### src/rtl/des_pkg.sv
// Shared DES key-schedule definitions: PC-1/PC-2 tables, rotation schedule,
// permutation/rotation helpers and the scheduler state encoding.
package des_pkg;

  typedef enum logic [1:0] {
    ST_IDLE = 2'd0,
    ST_RUN  = 2'd1,
    ST_FIN  = 2'd2
  } des_state_e;

  // Entries are 1-based DES bit numbers, bit 1 being the MSB of the source.
  localparam logic [5:0] PC1_TAB [56] = '{
    6'd57, 6'd49, 6'd41, 6'd33, 6'd25, 6'd17, 6'd9,
    6'd1,  6'd58, 6'd50, 6'd42, 6'd34, 6'd26, 6'd18,
    6'd10, 6'd2,  6'd59, 6'd51, 6'd43, 6'd35, 6'd27,
    6'd19, 6'd11, 6'd3,  6'd60, 6'd52, 6'd44, 6'd36,
    6'd63, 6'd55, 6'd47, 6'd39, 6'd31, 6'd23, 6'd15,
    6'd7,  6'd62, 6'd54, 6'd46, 6'd38, 6'd30, 6'd22,
    6'd14, 6'd6,  6'd61, 6'd53, 6'd45, 6'd37, 6'd29,
    6'd21, 6'd13, 6'd5,  6'd28, 6'd20, 6'd12, 6'd4
  };

  localparam logic [5:0] PC2_TAB [48] = '{
    6'd14, 6'd17, 6'd11, 6'd24, 6'd1,  6'd5,
    6'd3,  6'd28, 6'd15, 6'd6,  6'd21, 6'd10,
    6'd23, 6'd19, 6'd12, 6'd4,  6'd26, 6'd8,
    6'd16, 6'd7,  6'd27, 6'd20, 6'd13, 6'd2,
    6'd41, 6'd52, 6'd31, 6'd37, 6'd47, 6'd55,
    6'd30, 6'd40, 6'd51, 6'd45, 6'd33, 6'd48,
    6'd44, 6'd49, 6'd39, 6'd56, 6'd34, 6'd53,
    6'd46, 6'd42, 6'd50, 6'd36, 6'd29, 6'd32
  };

  localparam logic [1:0] SHIFT_TAB [16] = '{
    2'd1, 2'd1, 2'd2, 2'd2, 2'd2, 2'd2, 2'd2, 2'd2,
    2'd1, 2'd2, 2'd2, 2'd2, 2'd2, 2'd2, 2'd2, 2'd1
  };

  function automatic logic [55:0] pc1(input logic [63:0] k);
    logic [55:0] res;
    int          idx;
    res = 56'd0;
    for (int j = 0; j < 56; j++) begin
      idx          = 64 - int'(PC1_TAB[j]);
      res[55 - j]  = k[idx];
    end
    return res;
  endfunction

  function automatic logic [47:0] pc2(input logic [55:0] cd);
    logic [47:0] res;
    int          idx;
    res = 48'd0;
    for (int j = 0; j < 48; j++) begin
      idx          = 56 - int'(PC2_TAB[j]);
      res[47 - j]  = cd[idx];
    end
    return res;
  endfunction

  // DES bit 1 is the MSB, so a DES left rotation is a left rotation of the vector.
  function automatic logic [27:0] rotl28(input logic [27:0] v, input logic [1:0] s);
    logic [27:0] res;
    case (s)
      2'd1:    res = {v[26:0], v[27]};
      2'd2:    res = {v[25:0], v[27:26]};
      default: res = v;
    endcase
    return res;
  endfunction

  // Right rotation used by the decryption-order generator.
  function automatic logic [27:0] rotr28(input logic [27:0] v, input logic [1:0] s);
    logic [27:0] res;
    case (s)
      2'd1:    res = {v[0], v[27:1]};
      2'd2:    res = {v[1:0], v[27:2]};
      default: res = v;
    endcase
    return res;
  endfunction

endpackage

### src/rtl/des_pc2.sv
// Combinational PC-2 compression of the 56-bit {C,D} pair to a 48-bit subkey.
module des_pc2
  import des_pkg::*;
(
  input  logic [55:0] cd,
  output logic [47:0] subkey
);

  assign subkey = pc2(cd);

endmodule

### src/rtl/des_enc_key_scheduler.sv
// Encryption-order DES subkey streamer (K1..K16, left rotations) with a
// valid/ready output and an optional flat bank of all sixteen subkeys.
module des_enc_key_scheduler
  import des_pkg::*;
#(
  parameter bit BANK_EN = 1'b1
) (
  input  logic         clk,
  input  logic         rst,
  input  logic         start,
  input  logic [63:0]  key,
  output logic         sk_valid,
  input  logic         sk_ready,
  output logic [47:0]  subkey,
  output logic [3:0]   round,
  output logic         busy,
  output logic         done,
  output logic [767:0] skey_bank
);

  des_state_e  state_r, state_nxt_s;
  logic [27:0] c_r, d_r, c_nxt_s, d_nxt_s, c_rot_s, d_rot_s;
  logic [3:0]  rcnt_r, rcnt_nxt_s, round_r, round_nxt_s, shift_idx_s;
  logic [1:0]  shift_amt_s;
  logic [47:0] subkey_r, subkey_nxt_s, pc2_s;
  logic [55:0] pc1_s;
  logic        sk_valid_r, sk_valid_nxt_s, busy_r, busy_nxt_s, done_r, done_nxt_s;
  logic        bank_we_s;

  assign pc1_s = pc1(key);

  // Rotation for the subkey about to be presented: S[0] on RUN entry, S[rcnt+1] on a handshake.
  always_comb begin
    shift_idx_s = 4'd0;
    if (sk_valid_r) begin
      shift_idx_s = rcnt_r + 4'd1;
    end else begin
      shift_idx_s = 4'd0;
    end
    shift_amt_s = SHIFT_TAB[shift_idx_s];
    c_rot_s     = rotl28(c_r, shift_amt_s);
    d_rot_s     = rotl28(d_r, shift_amt_s);
  end

  des_pc2 u_pc2 (
    .cd     ({c_rot_s, d_rot_s}),
    .subkey (pc2_s)
  );

  // Next-state and next-output logic.
  always_comb begin
    state_nxt_s    = state_r;
    c_nxt_s        = c_r;
    d_nxt_s        = d_r;
    rcnt_nxt_s     = rcnt_r;
    sk_valid_nxt_s = sk_valid_r;
    subkey_nxt_s   = subkey_r;
    round_nxt_s    = round_r;
    done_nxt_s     = 1'b0;
    bank_we_s      = 1'b0;
    case (state_r)
      ST_IDLE: begin
        if (start) begin
          c_nxt_s     = pc1_s[55:28];
          d_nxt_s     = pc1_s[27:0];
          rcnt_nxt_s  = 4'd0;
          state_nxt_s = ST_RUN;
        end else begin
          state_nxt_s = ST_IDLE;
        end
      end
      ST_RUN: begin
        if (!sk_valid_r) begin
          c_nxt_s        = c_rot_s;
          d_nxt_s        = d_rot_s;
          subkey_nxt_s   = pc2_s;
          round_nxt_s    = 4'd0;
          sk_valid_nxt_s = 1'b1;
        end else if (sk_ready) begin
          bank_we_s = 1'b1;
          if (rcnt_r == 4'd15) begin
            state_nxt_s    = ST_FIN;
            sk_valid_nxt_s = 1'b0;
            done_nxt_s     = 1'b1;
          end else begin
            c_nxt_s      = c_rot_s;
            d_nxt_s      = d_rot_s;
            subkey_nxt_s = pc2_s;
            rcnt_nxt_s   = rcnt_r + 4'd1;
            round_nxt_s  = rcnt_r + 4'd1;
          end
        end else begin
          sk_valid_nxt_s = sk_valid_r;
        end
      end
      ST_FIN: begin
        state_nxt_s = ST_IDLE;
      end
      default: begin
        state_nxt_s = ST_IDLE;
      end
    endcase
    busy_nxt_s = (state_nxt_s != ST_IDLE);
  end

  // State, key halves and registered outputs.
  always_ff @(posedge clk) begin
    if (rst) begin
      state_r    <= ST_IDLE;
      c_r        <= 28'd0;
      d_r        <= 28'd0;
      rcnt_r     <= 4'd0;
      sk_valid_r <= 1'b0;
      subkey_r   <= 48'd0;
      round_r    <= 4'd0;
      busy_r     <= 1'b0;
      done_r     <= 1'b0;
    end else begin
      state_r    <= state_nxt_s;
      c_r        <= c_nxt_s;
      d_r        <= d_nxt_s;
      rcnt_r     <= rcnt_nxt_s;
      sk_valid_r <= sk_valid_nxt_s;
      subkey_r   <= subkey_nxt_s;
      round_r    <= round_nxt_s;
      busy_r     <= busy_nxt_s;
      done_r     <= done_nxt_s;
    end
  end

  assign sk_valid = sk_valid_r;
  assign subkey   = subkey_r;
  assign round    = round_r;
  assign busy     = busy_r;
  assign done     = done_r;

  if (BANK_EN) begin : g_bank
    logic [47:0] bank_r [16];

    // Capture each subkey into its slot as it is accepted.
    always_ff @(posedge clk) begin
      if (rst) begin
        for (int n = 0; n < 16; n++) begin
          bank_r[n] <= 48'd0;
        end
      end else if (bank_we_s) begin
        bank_r[round_r] <= subkey_r;
      end
    end

    // K1 occupies the most significant 48 bits of the flat bank.
    always_comb begin
      skey_bank = 768'd0;
      for (int n = 0; n < 16; n++) begin
        skey_bank[767 - 48 * n -: 48] = bank_r[n];
      end
    end
  end else begin : g_no_bank
    assign skey_bank = 768'd0;
  end

endmodule

### config.mk
export PLATFORM = ihp-sg13g2
export DESIGN_NAME = des_enc_key_scheduler
export DESIGN_NICKNAME = d
export VERILOG_FILES = /design/src/rtl/des_pkg.sv /design/src/rtl/des_pc2.sv /design/src/rtl/des_enc_key_scheduler.sv
export SDC_FILE = /design/constraint.sdc
export NUM_CORES = 1
export LEC_CHECK = 0
export ABC_AREA = 0
export BUFFER_PORTS_ARGS = -buffer_cell sg13g2_buf_4
export CAP_MARGIN = 20
export CORE_ASPECT_RATIO = 1.75
export CORE_MARGIN = 30
export CORE_UTILIZATION = 55
export DETAILED_ROUTE_END_ITERATION = 8
export PLACE_DENSITY = 0.92
export SLEW_MARGIN = 30
export SYNTH_ARGS = -nofsm -noshare
export SYNTH_HDL_FRONTEND = slang
export SYNTH_SLANG_ARGS = --single-unit
### constraint.sdc
create_clock -name clk -period 1.54 [get_ports clk]
set_input_delay 0.231 -clock clk [delete_from_list [all_inputs] [get_ports clk]]
set_output_delay 0.231 -clock clk [all_outputs]
set_load 0.05 [all_outputs]
# After elaboration in Yosys (flattened, before gate mapping)
# Memory sizes are Yosys's and may differ from the RTL's.
# Index checks and enable logic that the tools add are counted.
[word_totals]
register_bits = 117
ram_bits = 768
romBits = 32
inputBits = 68
out_inout_bits = 823
word_cells = 81
n_memories = 2
[mem_list]
columns = ["name", "words", "word_bits", "rd", "rd_clocked_by_memory_dff", "wr", "line_no", "text"]
rows = [
  ["g_bank.bank_r", 16, 48, 16, 0, 16, "des_enc_key_scheduler.sv:138", "logic [47:0] bank_r [16];"],
  ["(name not given)", 16, 2, 1, 0, 0, "des_enc_key_scheduler.sv:40", "shift_amt_s = SHIFT_TAB[shift_idx_s];"],
]
[classes]
addsub = 1
n_lt_le_gt_ge = 1
eq_ne = 12
muxes = 44
bitwise = 4
reduce_logical = 8
[op_table]
columns = ["op", "count"]
rows = [
  ["two-way mux 28 bit", 8],
  ["one-hot mux 28 bit (2 select lines)", 4],
  ["two-way mux 48 bit", 4],
  ["OR reduction 48 bit", 1],
  ["two-way mux 4 bit", 7],
  ["two-way mux 1 bit", 14],
  ["!= test 2 bit (second input constant)", 6],
  ["two-way mux 2 bit", 5],
  ["one-hot mux 4 bit (2 select lines)", 1],
  ["!= test 3 bit (second input constant)", 2],
  [">= comparator 5 bit (second input constant)", 1],
  ["inverter 4 -> 5 bit", 1],
  ["AND reduction 5 bit", 1],
  ["adder 4 x 1 -> 4 bit (second input constant)", 1],
  ["== test 2 x 1 -> 1 bit (second input constant)", 2],
  ["== test 4 bit (second input constant)", 1],
  ["one-hot mux 2 bit (2 select lines)", 1],
  ["AND reduction 4 bit", 1],
  ["nonzero test 2 bit", 2],
  ["OR reduction 4 bit", 1],
  ["inverter 1 bit", 3],
  ["AND reduction 3 bit", 1],
  ["== test 2 bit (second input constant)", 1],
  ["logical NOT 2 bit", 1],
]

# Logic depth before layout (Yosys ltp)
# Gate-level depths: netlist of the first run.
[depth]
word_depth = 12
ltp_mapped = 10
ltp_nobuf = 5

# Hierarchy
# A second synthesis of the first run with hierarchy kept.
[hier_totals]
cells_unflattened = 3773
hier_area_um2 = 74169.0
[by_module_without_submodules]
columns = ["module", "n_inst", "cells_each", "area_each_um2", "seq_area_each_um2"]
rows = [
  ["des_enc_key_scheduler", 1, 3725, 73820.7, 43355.1],
  ["des_pc2", 1, 48, 348.4, 0.0],
]

# Worst setup path after synthesis of the first run
# Ideal clock, no wire load.
[synth_timing]
path_kind = "reg-to-reg"
start = "register sk_valid_r (netlist: sk_valid)"
end = "memory g_bank.bank_r[2][10]"
setup_ns = 0.121
arrival_ns = 1.309
required_ns = 1.419
setup_slack_ns = 0.110
stages_incl_launch_ff = 10
n_path_buf = 5
period_less_slack_ns = 1.430
cell_sequence = "dfrbpq_1 buf_4 nand2_2 or4_1 buf_4 nor4_1 buf_4 buf_16 buf_16 o21ai_1"
[synth_lines]
columns = ["item", "line_no", "text"]
rows = [
  ["start, declared", "des_enc_key_scheduler.sv:27", "logic sk_valid_r, sk_valid_nxt_s, busy_r, busy_nxt_s, done_r, done_nxt_s;"],
  ["start signal, assigned", "des_enc_key_scheduler.sv:123", "sk_valid_r <= sk_valid_nxt_s;"],
  ["end, declared", "des_enc_key_scheduler.sv:138", ""],
]

==> results of run 1 <==
[power by group through the flow]
stage / sequential [mW] / clock [mW] / combinational, mW
global placement: 32.1 / 0 / 1.96
finish: 31.8 / 20.0 / 2.47
floorplan: 32.0 / 0 / 1.03
detailed placement: 32.1 / 0 / 2.02
global route: 31.8 / 20.3 / 2.54
CTS: 31.8 / 19.1 / 2.08
[cell type report]
cell class	instances	area [um^2]	area share (%)
clock buffer	130	5880	5.69
timing repair buffer	1666	23900	23.2
inverter	4	21.8	0.0211
sequential	885	43400	42.0
multi-input combinational	2813	23600	22.9
tie	885	6420	6.22
[worst max-delay path, stage by stage, from the launching register on]
cell and delay (ns):
dfrbpq_2 0.19, nand2b_2 0.12, or4_1 0.19, buf_8 0.11, nor3_1 0.18, buf_8 0.17
buf_8 0.11, buf_8 0.07, buf_2 0.14, nand2_1 0.11, o21ai_1 0.11
[through the flow]
| stage | power (mW) | setup TNS [ns] | hold slack (ns) | setup slack (ns) | utilization (%) |
|---|---|---|---|---|---|
| after floorplan | 33.0 | 0 | 0.272 | 0.110 | - |
| after CTS | 53.0 | -0.866 | 0.0459 | -0.0602 | 76.1 |
| after global routing | 54.7 | -23.22 | 0.0407 | -0.240 | 77.9 |
| after global placement | 34.0 | -0.114 | 0.284 | -0.0180 | 71.1 |
| after detailed placement | 34.1 | -6.93 | 0.289 | -0.290 | 71.1 |
| final | 54.3 | -5.83 | 0.116 | -0.129 | 77.9 |
[how the worst max path moves through the flow]
stage,slack (ns),cells after the start,to
4_1_cts,-0.06,10,g_bank.bank_r[6][24]
5_1_grt,-0.24,10,g_bank.bank_r[4][33]
3_3_place_gp,-0.02,10,g_bank.bank_r[11][2]
3_5_place_dp,-0.29,12,g_bank.bank_r[12][11]
2_1_floorplan,0.11,9,g_bank.bank_r[2][10]
6_report,-0.13,10,g_bank.bank_r[3][0]
[cells in the mapped netlist, types with 3 or more instances]
cell type / number / share of area, %
a21o_1: 3 / 0.052
a21oi_1: 58 / 0.72
a221oi_1: 55 / 1.1
a22oi_1: 48 / 0.71
and2_1: 58 / 0.72
buf_1: 204 / 2.0
buf_16: 24 / 1.5
buf_2: 33 / 0.41
buf_4: 34 / 0.67
buf_8: 155 / 5.0
dfrbpq_1: 885 / 59
inv_1: 4 / 0.030
nand2_1: 1605 / 16
nand2b_1: 5 / 0.062
nand3_1: 3 / 0.037
nand4_1: 4 / 0.059
nor2_1: 7 / 0.069
nor3_1: 6 / 0.074
nor3_2: 6 / 0.13
nor4_1: 6 / 0.089
o21ai_1: 932 / 11
[per-layer routing]
metal | part of all wire (%) | vias to the layer above
Metal5 | 2.3 | -
Metal4 | 20 | 663
Metal2 | 39 | 22800
Metal1 | - | 18000
Metal3 | 39 | 6773
[state kept, by name, summed over array words and instances, names as in the netlist]
name	count
g_bank.bank_r	768
subkey	48
c_r	28
d_r	28
rcnt_r	4
round	4
state_r	2
busy	1
done	1
sk_valid	1
[cell usage in the layout, fill, tap and decap left out, types with 48 or more instances in the layout]
cell      netlist  final
tiehi           1    885
o21ai_1       932    932
a21oi_1        58     57
buf_8         155    158
buf_2          33    141
buf_1         204    379
nand2_2         1    114
a22oi_1        48     48
nand2_1      1605   1492
a221oi_1       55     55
buf_4          34    928
dfrbpq_1      885    880
buf_16         24    189
and2_1         58     58
[kinds of logic after synthesis]
family	after synthesis	share of synthesized area, %
buffers and inverters	454	9.57
AO/OA/AOI/OAI	1097	14.1
multiplexers	1	0.0247
XOR/XNOR	3	0.0592
other	1	0.00987
flip-flops	885	59.0
AND/OR/NAND/NOR	1712	17.3
[timing repair]
| action | CTS | global route |
|---|---|---|
| endpoints found under the setup margin | 78 | 552 |
| hold buffers | 1 | 0 |
| setup buffers | 18 | 40 |
| resized for setup | 76 | 296 |
| pin swaps | 5 | 21 |
| hold endpoints to repair | 3 | 0 |
==> results.json, run 1 <==
{
  "drt-initial-drc-count": 7683,
  "fin_ws_ns": -0.129,
  "pwr-share-comb_pct": 4.6,
  "power_frac_seq_pct": 58.6,
  "clk_latency_ns": 0.37,
  "cts.path.max_buffers": 3,
  "final_cells": 6383,
  "hp-start": "key[14]",
  "powerDensity_mw_per_mm2": 526,
  "syn_area_mm2": 0.0735,
  "gr-total-overflow": 0,
  "r2r_cells": 10,
  "dp_cells": 6205,
  "start_util_pct": 55.5,
  "outcome": "finished with violations",
  "r2r_end": "g_bank.bank_r[3][0]",
  "synthFlopType": "dfrbpq_1",
  "clkTransAtPathRegs_ns": 0.03,
  "grt_pass1_vias": 41200,
  "cp.required_ns": 1.74,
  "p_int_mw": 44.2,
  "rsz0062_at_grt": "true",
  "fill_cells": 3976,
  "routedLengthmetal2_um": 132000,
  "globalplace.congestion": 0.659,
  "p_clk_share_pct": 36.8,
  "h-tree-depth": 4,
  "wl_metal4_um": 69100,
  "finalCritPeriodShare_pct": 108,
  "seq_area_frac_synth_pct": 59.0,
  "peakVddDrop_v": 0.0209,
  "layout.nets": 6451,
  "io_pins": 891,
  "fin_area_mm2": 0.103,
  "fmax_mhz": 599,
  "setup.worst_path.start_class": "flop",
  "fin_crit_ns": 1.67,
  "cts_inserted_buffers": 128,
  "arrival_ns": 1.87,
  "postRouteAntennaNets": 0,
  "synth.distinct_cells": 34,
  "r2r_slack_ns": -0.13,
  "area_delta_synth_final_pct": 40.4,
  "cts_root_buffer": "buf_16",
  "cts_sinks": 885,
  "crit_start": "state_r[1]",
  "grt_busiest_layer": "Metal2",
  "final_max_slew_viol_count": 0,
  "die-area_mm2": 0.183,
  "critical_path_class": "flop to flop",
  "antenna_found_initial": 0,
  "path_max_fanout": 8,
  "r2r-start": "state_r[1]",
  "metal2_usage_pct": 48.9,
  "drt_wl_total_um": 339000,
  "leakage_nw": 3040,
  "num_tap_cells": 0,
  "syn_avg_cell_area_um2": 17.7,
  "routed_via_density": 7.54,
  "drc": 0,
  "synth_seq_cells": 885,
  "hold_depth": 3,
  "end_kind": "flop",
  "vias": 48200,
  "core_mm2": 0.132,
  "die_y_um": 544,
  "drive_gt1_share_pct": 24.4,
  "relSlewSlack_pct": 77.7,
  "fin_skew_ns": 0.0176,
  "grt_pass1_wl_um": 413000,
  "wl_metal3_um": 131000,
  "yosys_warnings": 1,
  "min_to": "c_r[18]",
  "setup_viol": 157,
  "maxCapViolations": 0,
  "netSwitchingFraction_pct": 18.5,
  "dpl-instance-area_mm2": 0.0943,
  "grt_max_degree": 17,
  "syn_inst": 4153,
  "num_antenna_cells": 0,
  "hpwl_um": 204000,
  "rows": 127,
  "grtUsagemetal4_pct": 7.49,
  "hold_viol_final": 0,
  "first_pass_iters": 5,
  "fanout_violations": 1,
  "die_w_um": 336,
  "power_switching_mw": 10.1,
  "portBuffers": 882,
  "violations": "max-fanout violations, negative setup slack",
  "hold_path_class": "input port to flop",
  "wire_per_inst_um": 53.1,
  "worst_pin_slew_ns": 0.559,
  "grt_use_total_pct": 21.1,
  "use_metal3_pct": 30.0,
  "cts_tree": "done"
}
Note: power is estimated with default switching activity, not from simulation.
==> inputs of run 2 (changes only) <==
--- a/config.mk
+++ b/config.mk
@@ -8,11 +8,12 @@
 export ABC_AREA = 0
 export BUFFER_PORTS_ARGS = -buffer_cell sg13g2_buf_4
 export CAP_MARGIN = 20
-export CORE_ASPECT_RATIO = 1.75
+export CORE_ASPECT_RATIO = 1.4
 export CORE_MARGIN = 30
 export CORE_UTILIZATION = 55
 export DETAILED_ROUTE_END_ITERATION = 8
 export PLACE_DENSITY = 0.92
+export RECOVER_POWER = 25
 export SLEW_MARGIN = 30
 export SYNTH_ARGS = -nofsm -noshare
 export SYNTH_HDL_FRONTEND = slang
==> run 2 against run 1 <==
  * Maximum frequency increased by 10%
  * The flow finishes with violations (max-fanout violations)
  * First-iteration DRC count is 39% lower
  * Critical path depth unchanged
  * Largest cell class unchanged
  * Power decreased by 1.9%
  * Critical path type unchanged
  * Die area fell by 0.61%
  * Global-route usage fell by 3.2 points
  * Clock skew is 0.00053 ns lower
  * Sequential power about the same
  * Routed wire length down 22%
  * Utilization fell by 4.9 points
  * Combinational power is 9.7% lower
  * Clock power down 4%
==> results.json, run 2 (same netlist as run 1, synthesis figures left out) <==
{
  "first_pass_iters": 7,
  "r2r_slack_ns": 0.02,
  "wl_metal3_um": 100000,
  "io_pins": 891,
  "setup_viol": 0,
  "drive_gt1_share_pct": 14.8,
  "dpl_worst_slack_ns": -0.280,
  "violations": "max-fanout violations",
  "fill_cells": 5051,
  "hold_viol_final": 0,
  "die-area_mm2": 0.182,
  "fin_skew_ns": 0.0171,
  "grt_pass1_wl_um": 356000,
  "wire_per_inst_um": 41.3,
  "final_common_cell": "nand2_1",
  "fanout_violations": 1,
  "worst_pin_slew_ns": 0.530,
  "die_y_um": 493,
  "cts.path.max_buffers": 3,
  "postRouteAntennaNets": 0,
  "final_max_slew_viol_count": 0,
  "clk_latency_ns": 0.37,
  "rows": 114,
  "largest_register_ffs": 768,
  "finalCritPeriodShare_pct": 98.5,
  "hold_path_class": "input port to flop",
  "postCtsHoldBufs": 0,
  "die_w_um": 369,
  "num_tap_cells": 0,
  "powerDensity_mw_per_mm2": 549,
  "drt-initial-drc-count": 4679,
  "grt_use_total_pct": 17.9,
  "cts_inserted_buffers": 128,
  "fin_area_mm2": 0.0971,
  "critical_path_class": "flop to flop",
  "fmax_mhz": 659,
  "peakVddDrop_v": 0.0311,
  "hpwl_um": 193000,
  "antenna_found_initial": 0,
  "wl_metal4_um": 40100,
  "start_util_pct": 55.3,
  "leakage_nw": 3130,
  "cp.required_ns": 1.76,
  "utilization_pct": 73.0,
  "grt_max_degree": 17,
  "finalSetupTns_ns": 0,
  "drc": 0,
  "rsz0062_at_grt": "true",
  "gr-total-overflow": 0,
  "maxCapViolations": 0,
  "core_mm2": 0.133,
  "area_delta_synth_final_pct": 32.0,
  "setup.worst_path.start_class": "flop",
  "fin_crit_ns": 1.52,
  "h-tree-depth": 4,
  "final_cell_mix": "nand2_1, o21ai_1, buf_1",
  "routed_via_density": 6.57,
  "total_power_mw": 53.3,
  "cts_sinks": 885,
  "dpl-instance-area_mm2": 0.0933,
  "routedLengthmetal2_um": 121000,
  "grt_pass1_vias": 37800,
  "outcome": "finished with violations",
  "layout.nets": 6452,
  "arrival_ns": 1.73,
  "clkTransAtPathRegs_ns": 0.03,
  "relSlewSlack_pct": 78.9,
  "cts_tree": "done",
  "globalplace.congestion": 0.652,
  "vias": 42000,
  "cts_root_buffer": "buf_16",
  "portBuffers": 882,
  "fin_ws_ns": 0.0229,
  "end_kind": "flop",
  "path_max_fanout": 6,
  "top_register": "g_bank.bank_r",
  "drt_wl_total_um": 263000
}
-- run 2: cell count changes in the layout (fill, tap and decap cells not counted), sizes merged --
cell	delta
buf	+2
dlygate4sd3	-1
antennanp	+1
-- run 2: metal layers --
metal | track usage (%) | part of all wire [%] | vias to the layer above
Metal1 | - | - | 18000
Metal2 | 44.2 | 46 | 20000
Metal3 | 24.1 | 38 | 3857
Metal4 | 5.47 | 15 | 150
Metal5 | 0.287 | 0.81 | -
-- run 2: critical path: stages (launching register included) --
cell and delay [ns]:
dfrbpq_2 0.20, nand2_2 0.07, or4_1 0.21, buf_8 0.10, buf_2 0.08, nor4_2 0.19
buf_8 0.14, buf_8 0.09, buf_2 0.11, nand2_1 0.10, o21ai_1 0.08
-- run 2: layout make-up --
cell class                 count  area, um^2  share of cell area (%)
clock buffer                 130        5880                    6.05
timing repair buffer        1667       18100                    18.7
multi-input combinational   2813       23300                    24.0
antenna                        1        5.44                 0.00561
tie                          885        6420                    6.62
sequential                   885       43400                    44.7
inverter                       4        21.8                  0.0224
-- run 2: power by group --
part,internal [mW],switching (mW)
sequential,31.4,0.368
clock,12.2,7.01
combinational,0.560,1.67
total,44.2,9.05
-- run 2: final timing paths --
path,endpoint,cells past startpoint,from
worst max register to register,g_bank.bank_r[2][15],10,sk_valid
worst min-delay path,d_r[15],3,key[34]
worst min register to register,g_bank.bank_r[10][44],2,g_bank.bank_r[10][44]
worst max-delay path,g_bank.bank_r[2][15],10,sk_valid
-- run 2: through the flow --
stage / std cells / hold slack, ns
after CTS: 6368 / 0.0446
after global routing: 6384 / 0.0406
after detailed placement: 6227 / 0.293
after global placement: 6218 / 0.287
after floorplan: 5037 / 0.272
final: 6385 / 0.0979
-- run 2: timing repair --
action,4_1_cts,5_1_grt
cloned,0,0
gates resized for setup,30,91
setup buffers,11,18
setup endpoints to repair,104,250
pin swaps,4,10
